### config.mk
export PLATFORM = asap7
export DESIGN_NAME = custom_subtractor56_19_seq
export DESIGN_NICKNAME = d
export VERILOG_FILES = /design/src/rtl/custom_subtractor56_19_seq.sv
export SDC_FILE = /design/constraint.sdc
export NUM_CORES = 1
export LEC_CHECK = 0
export BUFFER_PORTS_ARGS = -buffer_cell BUFx2_ASAP7_75t_R
export CAP_MARGIN = 30
export CORE_UTILIZATION = 50
export CORNER = BC
export DETAILED_ROUTE_END_ITERATION = 7
export PLACE_DENSITY = 0.72
export SETUP_SLACK_MARGIN = 10.0
export SYNTH_ARGS = -nofsm -noshare
export SYNTH_HDL_FRONTEND = slang
export SYNTH_SLANG_ARGS = --single-unit
### constraint.sdc
# times in ps, capacitances in fF
create_clock -name clk -period 504 [get_ports clk]
set_clock_uncertainty 20 [all_clocks]
set_input_delay 151.2 -clock clk [delete_from_list [all_inputs] [get_ports clk]]
set_output_delay 151.2 -clock clk [all_outputs]
set_load 1 [all_outputs]
### src/rtl/custom_subtractor56_19_seq.sv
// 56-bit minus zero-extended 37-bit subtractor, one 8-bit slice per cycle with a registered borrow.
// Optional macro CUSTOM_SUB56_SATURATE_EN clamps a borrowing result to zero on entry to DONE.
module custom_subtractor56_19_seq (
  input  logic        clk,
  input  logic        rst,
  input  logic [55:0] A,
  input  logic [36:0] B,
  input  logic        in_valid,
  output logic        in_ready,
  output logic [55:0] Diff,
  output logic        Borrow,
  output logic        out_valid,
  input  logic        out_ready
);

  typedef enum logic [1:0] {IDLE, RUN, DONE} state_t;

  state_t      r_state;
  logic [55:0] r_opA;
  logic [55:0] r_opB;
  logic [55:0] r_diff;
  logic        r_borrow;
  logic [2:0]  r_k;
  logic        r_in_ready;
  logic        r_out_valid;

  logic [5:0]  w_base;
  logic [8:0]  w_slice;

  // Bit offset of the slice handled this cycle; bit 8 of w_slice is the borrow out.
  assign w_base  = {r_k, 3'b000};
  assign w_slice = {1'b0, r_opA[w_base +: 8]} - {1'b0, r_opB[w_base +: 8]} - {8'b0, r_borrow};

  always_ff @(posedge clk or posedge rst) begin
    if (rst) begin
      r_state     <= IDLE;
      r_opA       <= '0;
      r_opB       <= '0;
      r_diff      <= '0;
      r_borrow    <= 1'b0;
      r_k         <= '0;
      r_in_ready  <= 1'b0;
      r_out_valid <= 1'b0;
    end else begin
      case (r_state)
        IDLE: begin
          r_in_ready <= 1'b1;
          if (in_valid && r_in_ready) begin
            r_opA      <= A;
            r_opB      <= {19'b0, B};
            r_borrow   <= 1'b0;
            r_k        <= '0;
            r_in_ready <= 1'b0;
            r_state    <= RUN;
          end
        end
        RUN: begin
          r_diff[w_base +: 8] <= w_slice[7:0];
          r_borrow            <= w_slice[8];
          r_k                 <= r_k + 3'd1;
          if (r_k == 3'd6) begin
            r_state     <= DONE;
            r_out_valid <= 1'b1;
`ifdef CUSTOM_SUB56_SATURATE_EN
            if (w_slice[8]) r_diff <= '0;
`endif
          end
        end
        DONE: begin
          if (out_ready) begin
            r_out_valid <= 1'b0;
            r_in_ready  <= 1'b1;
            r_state     <= IDLE;
          end
        end
        default: r_state <= IDLE;
      endcase
    end
  end

  assign in_ready  = r_in_ready;
  assign out_valid = r_out_valid;
  assign Diff      = r_diff;
  assign Borrow    = r_borrow;

endmodule

* Word level (Yosys, flattened, before mapping) *
Cells that the tools add are included.

word-level totals
  bits in latches = 0
  ROM bits = 0
  memories kept = 0
  RAM bits = 0
  logic and storage cells = 47
  flip-flop bits (word level) = 157

operators by class
  muxes and demuxes = 15
  div/mod/pow operators = 0
  multiply operators = 0
  add/sub/neg operators = 4
  reduce and logical (&&, ||, !) cells = 10
  equality and inequality tests = 6
  order comparisons = 0
  shift-type cells = 4
  bitwise operators = 0

operators by type and width
  cell                                                   number
  indexed part select 56 x 7 -> 8 bit                    2
  bitwise mux 56 bit                                     1
  variable shift 8 x 8 -> 56 bit (first input constant)  1
  indexed part select 8 x 8 -> 56 bit                    1
  subtractor 8 x 8 -> 9 bit                              1
  subtractor 9 x 1 -> 9 bit                              1
  negator 6 -> 8 bit                                     1
  2-to-1 mux 2 bit                                       3
  != test 2 bit (second input constant)                  3
  one-hot mux 1 bit (2 select lines)                     3
  one-hot mux 2 bit (3 select lines)                     1
  one-hot mux 3 bit (2 select lines)                     1
  AND reduction 2 bit                                    3
  AND reduction 3 bit                                    2
  nonzero test 2 bit                                     3
  2-to-1 mux 1 bit                                       5
  adder 3 x 1 -> 3 bit (second input constant)           1
  == test 3 bit (second input constant)                  1
  2-to-1 mux 3 bit                                       1
  == test 2 x 1 -> 1 bit (second input constant)         1
  == test 2 bit (second input constant)                  1
  logical NOT 2 bit                                      1
  logical AND 1 bit                                      1

* Longest topological paths before layout *
Gate-level depths: netlist (run 1).

  depth after elaboration = 5
  mapped depth = 16
  depth with buffers taken out = 13

* Least setup slack after synthesis (run 1) *
Ideal clock, no wire load.

  path type = register to register
  start point = reg r_k[1]
  end point = reg r_diff[15] (netlist: Diff[15])
  data required time = 469.3 ps
  buffers on the path = 3
  library setup time = 14.7 ps
  period minus slack after synthesis = 401.3 ps
  setup slack = 102.7 ps
  cell stages (with the launch flop) = 15
  data arrival time = 366.5 ps
  cell sequence = DFFASRHQNx1 BUFx2 BUFx3 BUFx2 NAND2x1 OA211x2 AO21x1 AO32x1 FAx1 AO31x2 AOI211x1 OA31x2 OA211x2 OAI21x1 AO31x2

between the ends
  longest elaborated chain between the ends = 5

RTL lines
  element                              RTL line  text
  start: declaration                   23        logic [2:0] r_k;
  start signal: assignment             60        r_k <= r_k + 3'd1;
  indexed part select 56 x 7 -> 8 bit  32        assign w_slice = {1'b0, r_opA[w_base +: 8]} - {1'b0, r_opB[w_base +: 8]} - {8'b0, r_borrow};
  subtractor 8 x 8 -> 9 bit            32
  subtractor 9 x 1 -> 9 bit            32
  indexed part select 8 x 8 -> 56 bit  58        r_diff[w_base +: 8] <= w_slice[7:0];
  bitwise mux 56 bit (*)               58
  end signal: indexed assignment       58
  end: declaration                     21        logic [55:0] r_diff;

Mark *: on every way between the ends. The rest lies on a longest branch, timed or not.
A chain may end at the register's enable or synchronous reset.

* Worst setup path in the final report (run 1) *
  start point = reg r_k[1]
  end point = reg r_diff[33] (netlist: Diff[33])

Same word-level chain as after synthesis.

==> results of run 1 <==
-- report_power, final --
group	internal [W]	switching [W]	total, W	leakage [nW]
sequential	0.000818	0.000134	0.000952	18.9
combinational	0.000968	0.000967	0.00194	48.3
clock	0.000234	0.000196	0.000430	4.53
total	0.00202	0.00130	0.00332	71.8
-- cells by family after synthesis --
| logic type | Yosys count | synth area share (%) |
|---|---|---|
| AO/OA/AOI/OAI | 240 | 22.68 |
| AND/OR/NAND/NOR | 240 | 17.80 |
| flip-flops | 157 | 50.40 |
| buffers and inverters | 140 | 6.617 |
| XOR/XNOR | 14 | 1.901 |
| adder cells (fa/ha/maj) | 4 | 0.5679 |
| other | 1 | 0.03704 |
-- layout make-up --
| class | instances | area [um2] |
|---|---|---|
| clock buffers | 21 | 4.024 |
| clock inverters | 10 | 1.371 |
| fillers | 1262 | 89.22 |
| inverters | 95 | 4.214 |
| multi-input cells | 498 | 50.77 |
| flip-flops and latches | 157 | 59.52 |
| well taps | 112 | 3.266 |
| tie cells | 157 | 6.867 |
| repair buffers | 165 | 12.64 |
-- worst max-delay path by stage --
| stage | from | slack, ps | to | depth (start not counted) |
|---|---|---|---|---|
| after floorplan | rst | 38 | Borrow$_DFFE_PP0P_ | 1 |
| after detailed placement | r_k[1]$_DFFE_PP0P_ | 114 | Diff[33]$_DFFE_PP0P_ | 9 |
| after CTS | r_k[1]$_DFFE_PP0P_ | 107 | Diff[49]$_DFFE_PP0P_ | 9 |
| final | r_k[1]$_DFFE_PP0P_ | 104 | Diff[33]$_DFFE_PP0P_ | 9 |
| after global placement | r_k[1]$_DFFE_PP0P_ | 120 | Diff[41]$_DFFE_PP0P_ | 9 |
| after global routing | r_k[1]$_DFFE_PP0P_ | 93 | Diff[49]$_DFFE_PP0P_ | 9 |
-- per-stage QoR --
stage	std cells	hold WS [ps]	total power (W)	setup slack, ps
finish	1215	27.18	0.003318	103.7
global route	1215	28.97	0.003433	93.33
CTS	1214	27.51	0.003325	107.3
detailed placement	1183	27.00	0.002899	113.7
global placement	1183	27.36	0.002884	119.7
floorplan	952	25.77	0.002618	38.26
-- metal layers --
layer  track usage [%]  vias to the layer above  part of all wire (%)
M6                   0                        0                     0
M5               2.564                        0                   2.9
M1                   -                     3017                     -
M3               18.65                      486                    48
M4               3.191                       76                    11
M2               23.93                     4416                    39
M7                   0                        -                     0
-- state kept, by name, summed over array words and instances (netlist names) --
register and count:
Borrow 1, r_k 3, out_valid 1, r_state 2, r_opA 56, Diff 56, r_opB 37, in_ready 1
-- worst max-delay path, cell delays in order (launching register included) --
cell	delay, ps
DFFASRHQNx1	46
BUFx6f	35
AND2x2	28
AO21x1	15
OA211x2	22
AO21x1	19
FAx1	30
FAx1	99
INVx1	35
OA21x2	24
-- layout by cell type (no fill, tap or decap), types with 7 or more instances in the layout --
master,instances
OAI21x1,7
OR3x1,14
DFFASRHQNx1,157
BUFx10,16
TIEHIx1,157
OR2x2,33
AND2x2,63
NAND2x1,112
AO21x1,56
AO31x2,11
BUFx2,156
OA21x2,120
INVx1,92
OA211x2,22
AOI21x1,8
XNOR2x2,12
NOR2x1,10
==> results.toml, run 1 <==
[worst_setup_path]
arrival_ps = 427
reg2regPathDepth = 9
worstReg2RegStart = "r_k[1]$_DFFE_PP0P_"
timing.reg2reg.setup_slack_ps = 104
rr_endpoint = "Diff[33]$_DFFE_PP0P_"
crit_path_max_fanout = 66
cp-end-kind = "flip-flop"
worst-endpoint-required_ps = 530
start_kind = "flip-flop"
crit_type = "reg -> reg"

[hold_path]
hp-class = "reg -> reg"
min_path_cells = 2
hp-start = "r_opA[39]$_DFFE_PP0P_"
hold_end = "r_opA[39]$_DFFE_PP0P_"

[timing]
setup-violations-final = 0
fin_setup_tns_ps = 0
min_period_ps = 400.3
finalMaxSlewViolations = 0
worstMarginPinSlew_ps = 199.5
period_share_pct = 79.43
finalHoldViolCount = 0
timing.fmax_ghz = 2.498
relSlewSlack_pct = 37.65
rsz0062_at_grt = "false"

[outcome]
status = "complete, no violations"

[logic_synthesis]
ys_seq_area_share_pct = 50.40
synth.avg_cell_area_um2 = 0.1484
ys_types = 30
syn-cell-area_um2 = 118.1
ys.flop_type = "DFFASRHQNx1"
async_flop_share_pct = 100.0
synth_area_leaders = "DFFASRHQNx1, OA21x2, NAND2x1"
synth_common_cells = "DFFASRHQNx1, OA21x2, NAND2x1, INVx1, AND2x2"
yosysTopAreaCell = "DFFASRHQNx1"
netlist_instances = 796
synth_top_area_share_pct = 50.40
ys_warn_count = 1
synth.ff_latch_count = 157
yosysMostFrequentCell = "DFFASRHQNx1"

[layout]
area_delta_synth_final_pct = 20.80
drive_gt1_share_pct = 42.97
diodes = 0
fin_util_pct = 61.53
final_nets = 1190
fin_area_um2 = 142.7

[clock_tree]
clkTransAtPathRegs_ps = 13
postCtsSetupRepairBufs = 0
clock_sinks = 157
h-tree-depth = 4
clk_latency_ps = 63
hold_buffers = 0
tritoncts = "built"
cts-root-buf = "BUFx4"
cts_buffers = 17
cts_resized = 0
cts_buffer_depth = 2

[global_route]
gr-total-overflow = 0
grt_pass1_vias = 7242
grt_max_degree = 96
grt_pass1_wl_um = 3756
grtUsageTotal_pct = 9.775

[floorplan]
io_pins = 156
rows = 56
dieArea_um2 = 301.6
die_y_um = 17.37
die-width_um = 17.37
coreArea_um2 = 231.9
start_util_pct = 50.93

[drt]
wl_m2_um = 935
wl_m4_um = 262
postRouteAntennaNets = 0
route.m3.wl_um = 1152
drc = 0
drt_iter0_markers = 246
vias = 7995
via_per_inst = 6.580
dr.pass1.iters = 3
wirelength_um = 2421
detail_route.wl_per_cell_um = 1.993

[placed_design]
placed_area_um2 = 137.0
io_buffers = 155
place_congestion = 0.5525
hpwl_um = 1782

[flow_run]
max_cap_violations = 0

[pwr]
p_leak_nw = 71.76
ir_drop_v = 0.01072
power_density_mw_per_mm2 = 23260
Note: power is estimated with default switching activity, not from simulation.
==> run 2, diff against run 1 <==
PLACE_DENSITY = 0.74   (was 0.72)
clock period = 340 ps   (was 504 ps; I/O delays follow)
==> results.toml, run 2 (synthesis results as in run 1) <==
[global_route]
gr-total-overflow = 0
grt_pass1_vias = 7585
grt_pass1_wl_um = 3936
grtUsageTotal_pct = 10.17
grt_max_degree = 36

[drt]
detail_route.wl_per_cell_um = 1.991
postRouteAntennaNets = 0
drt_iter0_markers = 226
via_per_inst = 6.671
drc = 0
dr.pass1.iters = 4
vias = 8352
wirelength_um = 2493

[timing]
fin_ws_ps = -11.21
timing.fmax_ghz = 2.847
relSlewSlack_pct = 70.12
finalMaxSlewViolations = 0
setup-violations-final = 14
finalHoldViolCount = 0
fin_setup_tns_ps = -135.6
period_share_pct = 103.3
rsz0062_at_grt = "true"
worstMarginPinSlew_ps = 95.62
min_period_ps = 351.2

[outcome]
status = "finished, violations left"
violations = "setup timing"

[layout]
drive_gt1_share_pct = 44.82
final_nets = 1226
diodes = 0
area_delta_synth_final_pct = 24.05
final_cell_mix = "DFFASRHQNx1, TIEHIx1, BUFx2"

[clock_tree]
cts_buffers = 17
tritoncts = "built"
clkTransAtPathRegs_ps = 13
cts_buffer_depth = 2
clk_latency_ps = 63
cts-root-buf = "BUFx4"
hold_buffers = 0
clock_sinks = 157
h-tree-depth = 4

[worst_setup_path]
cp_slowest_stage_delay_ps = 49
start_kind = "flip-flop"
crit_path_max_fanout = 7
arrival_ps = 387
crit_start = "r_k[1]$_DFFE_PP0P_"
worst-endpoint-required_ps = 376
cpMaxStageDelayCell = "DFFASRHQNx1"
cp_cell_sequence = "BUFx3 > NAND2x1 > OA211x2 > AO21x1 > AO32x1 > FAx1 > AO31x2 > AOI211x1 > OA31x2 > OA211x2 > OR3x1 > BUFx6f > AO31x2"
worstReg2RegStart = "r_k[1]$_DFFE_PP0P_"
cp-end-kind = "flip-flop"
crit_type = "reg -> reg"

[placed_design]
hpwl_um = 1920
place_congestion = 0.5678
io_buffers = 155

[pwr]
p_sw_share_pct = 38.33
p_switching_w = 0.001987
comb_power_share_pct = 59.8
ir_drop_v = 0.01436
clkPwrFrac_pct = 12.8
p_leak_nw = 75.58
finalPower_w = 0.005184
power_density_mw_per_mm2 = 35380
pwr-share-seq_pct = 27.4
p_int_w = 0.003197

[floorplan]
dieArea_um2 = 301.6
start_util_pct = 50.93
coreArea_um2 = 231.9
rows = 56
die-width_um = 17.37
io_pins = 156
die_y_um = 17.37

[hold_path]
hp-class = "reg -> reg"
hp-start = "r_opA[12]$_DFFE_PP0P_"

[flow_run]
max_cap_violations = 0
==> run 2: cell count changes in the layout (fill, tap and decap cells not counted) <==
cell,before,now
INVx5,3,5
BUFx3,5,33
BUFx6f,4,13
BUFx16f,1,0
AND2x2,63,61
CKINVDCx5p33,2,1
BUFx8,2,0
BUFx12,1,3
CKINVDCx6p67,0,1
AND2x4,0,2
BUFx2,156,155
==> run 2: layer usage <==
layer  global-route usage [%]  vias up  wire [um]
M1                          -     3090          -
M2                      24.79     4640        924
M3                      19.47      546       1188
M4                      3.179       76        299
M5                      2.859        0         80
M6                          0        0          0
M7                          0        -          0
==> run 2: power groups by stage <==
stage	clock network [W]	registers (W)	logic, W
after floorplan	0	0.00141	0.00249
final	0.000663	0.00142	0.00310
after global routing	0.000688	0.00144	0.00323
after CTS	0.000667	0.00142	0.00310
after detailed placement	0	0.00144	0.00306
after global placement	0	0.00144	0.00303
==> run 2: what timing repair did <==
action | 4_1_cts | 5_1_grt
setup endpoints to repair | 25 | 36
setup buffers | 2 | 1
pin swaps | 5 | 3
resized for setup | 1 | 1
==> run 2: final cells by class <==
type,count,area (um2)
flip-flops and latches,157,59.52
fillers,1233,85.38
clock inverters,12,1.604
clock buffers,20,4.068
multi-input cells,498,50.88
tie cells,157,6.867
well taps,112,3.266
repair buffers,201,16.08
inverters,95,4.214
==> run 2: metrics by stage <==
step / std cells / utilization (%) / hold slack, ps / setup WS, ps / cell area (um2)
floorplan: 952 / - / 25.77 / -35.56 / 125.4
global placement: 1218 / 60.61 / 27.33 / -2.075 / 140.5
detailed placement: 1218 / 60.61 / 27.33 / -7.557 / 140.5
CTS: 1252 / 63.14 / 27.88 / -11.38 / 146.4
global route: 1252 / 63.18 / 28.13 / -22.56 / 146.5
finish: 1252 / 63.18 / 27.81 / -11.21 / 146.5
==> run 2: worst paths after layout <==
check / endpoint / depth (start not counted) / slack (ps)
setup / recovery: Diff[55]$_DFFE_PP0P_ / 13 / -11
max in group asynchronous: r_opA[15]$_DFFE_PP0P_ / 3 / 187
hold reg to reg: r_opA[12]$_DFFE_PP0P_ / 2 / 28
setup reg to reg: Diff[55]$_DFFE_PP0P_ / 13 / -11
hold / removal: r_opA[12]$_DFFE_PP0P_ / 2 / 28
min in group asynchronous: in_ready$_DFFE_PP0P_ / 2 / 33
==> run 2: critical path, delay by kind of cell, from the launching register on <==
kind / cells / cell delay, ps
buffers and inverters: 2 / 39
flip-flops: 1 / 49
adder cells (fa/ha/maj): 1 / 32
AO/OA/AOI/OAI: 8 / 174
AND/OR/NAND/NOR: 2 / 29
==> run 3, diff against run 2 <==
PLACE_DENSITY = 0.72   (was 0.74)
REMOVE_ABC_BUFFERS = 1   (was default)
clock period = 330 ps   (was 340 ps; I/O delays follow)
==> results.toml, run 3 (synthesis results as in run 1) <==
[outcome]
status = "finished, violations left"
violations = "setup timing"

[clock_tree]
clk_latency_ps = 63
tritoncts = "built"
clkTransAtPathRegs_ps = 11
cts-root-buf = "BUFx4"
cts_buffer_depth = 2
h-tree-depth = 4
clock_sinks = 157
cts_buffers = 17

[drt]
wl_m4_um = 279
drt_iter0_markers = 219
postRouteAntennaNets = 0
vias = 8179
via_per_inst = 6.543
wirelength_um = 2417
wl_m2_um = 923
drc = 0
detail_route.wl_per_cell_um = 1.934
dr.pass1.iters = 4
route.m3.wl_um = 1140

[placed_design]
io_buffers = 155
placed_area_um2 = 140.6
pre_cts_slack_ps = -17.58
hpwl_um = 1822
place_congestion = 0.5559

[layout]
final_nets = 1227
drive_gt1_share_pct = 44.73
fin_util_pct = 62.88
final_cell_mix = "DFFASRHQNx1, TIEHIx1, BUFx2"
fin_area_um2 = 145.8
diodes = 0
area_delta_synth_final_pct = 23.47

[global_route]
grt_use_m4_pct = 3.269
grt_pass1_vias = 7454
use_m2_pct = 24.16
grt_pass1_wl_um = 3784
grtUsagem3_pct = 18.61
busiest_layer = "M2"
grtUsageTotal_pct = 9.799
gr-total-overflow = 0
grt_max_degree = 51

[floorplan]
die-width_um = 17.37
die_y_um = 17.37
rows = 56
dieArea_um2 = 301.6
io_pins = 156
start_util_pct = 50.93
coreArea_um2 = 231.9

[timing]
min_period_ps = 352.5
finalHoldViolCount = 0
hold_ws_ps = 27.33
finalMaxSlewViolations = 0
relSlewSlack_pct = 71.31
period_share_pct = 106.8
rsz0062_at_grt = "true"
worstMarginPinSlew_ps = 91.82
setup-violations-final = 23
fin_ws_ps = -22.53
timing.fmax_ghz = 2.837
fin_setup_tns_ps = -352.9

[pwr]
comb_power_share_pct = 60.3
p_int_w = 0.003339
p_switching_w = 0.001981
p_leak_nw = 75.09
p_sw_share_pct = 37.24
power_density_mw_per_mm2 = 36490
pwr-share-seq_pct = 27.3
clkPwrFrac_pct = 12.5
ir_drop_v = 0.01671

[worst_setup_path]
cp-end-kind = "flip-flop"
arrival_ps = 388
worst-endpoint-required_ps = 366
worstReg2RegStart = "r_k[1]$_DFFE_PP0P_"
reg2regPathDepth = 13
timing.reg2reg.setup_slack_ps = -23
rr_endpoint = "Diff[31]$_DFFE_PP0P_"
crit_path_max_fanout = 9
crit_type = "reg -> reg"
crit_start = "r_k[1]$_DFFE_PP0P_"
start_kind = "flip-flop"

[hold_path]
hold_end = "r_opA[2]$_DFFE_PP0P_"
hp-class = "reg -> reg"
hp-start = "r_opA[2]$_DFFE_PP0P_"
min_path_cells = 2

[flow_run]
max_cap_violations = 0
run 3: layer usage:
metal  vias up  part of all wire [%]
M5           0                   3.0
M7           -                     0
M2        4499                    38
M3         509                    47
M6           0                     0
M1        3089                     -
M4          82                    12
run 3: timing repair:
item                       in CTS  in global routing
pin swaps                       1                  0
resized for setup               0                  1
hold buffers                    0                  0
setup buffers                   1                  1
setup endpoints to repair      29                 36
run 3: metrics by stage:
stage               std cells  power (W)
floorplan                 907   0.003996
global placement         1219   0.004630
detailed placement       1219   0.004651
CTS                      1249   0.005312
global route             1250   0.005502
finish                   1250   0.005321
run 3: worst max path at each step:
stage,to,slack [ps]
after floorplan,r_opA[21]$_DFFE_PP0P_,-397
after global placement,Diff[31]$_DFFE_PP0P_,-14
after detailed placement,Diff[31]$_DFFE_PP0P_,-18
after CTS,Diff[31]$_DFFE_PP0P_,-21
after global routing,Diff[31]$_DFFE_PP0P_,-31
final,Diff[31]$_DFFE_PP0P_,-23
run 3: power groups by stage:
| stage | sequential (W) | combinational, W | clock, W |
|---|---|---|---|
| floorplan | 0.00151 | 0.00248 | 0 |
| global placement | 0.00147 | 0.00316 | 0 |
| detailed placement | 0.00147 | 0.00318 | 0 |
| CTS | 0.00145 | 0.00319 | 0.000667 |
| global route | 0.00147 | 0.00334 | 0.000690 |
| finish | 0.00145 | 0.00321 | 0.000662 |
run 3: critical path, cell delays in order (launching register included):
cell and delay (ps):
DFFASRHQNx1 48, BUFx6f 19, NAND2x1 6, OA211x2 25
AO21x1 16, AO32x1 26, FAx1 33, AO31x2 30
AOI211x1 18, OA31x2 22, OA211x2 26, OR3x1 23
BUFx6f 17, AO31x2 16
run 3: area by class of cell:
class	instances	area (um2)
multi-input combinational	498	50.77
tap	112	3.266
clock buffer	25	4.680
sequential	157	59.52
fill	1279	86.07
timing repair buffer	202	16.17
inverter	95	4.214
clock inverter	4	0.3353
tie	157	6.867
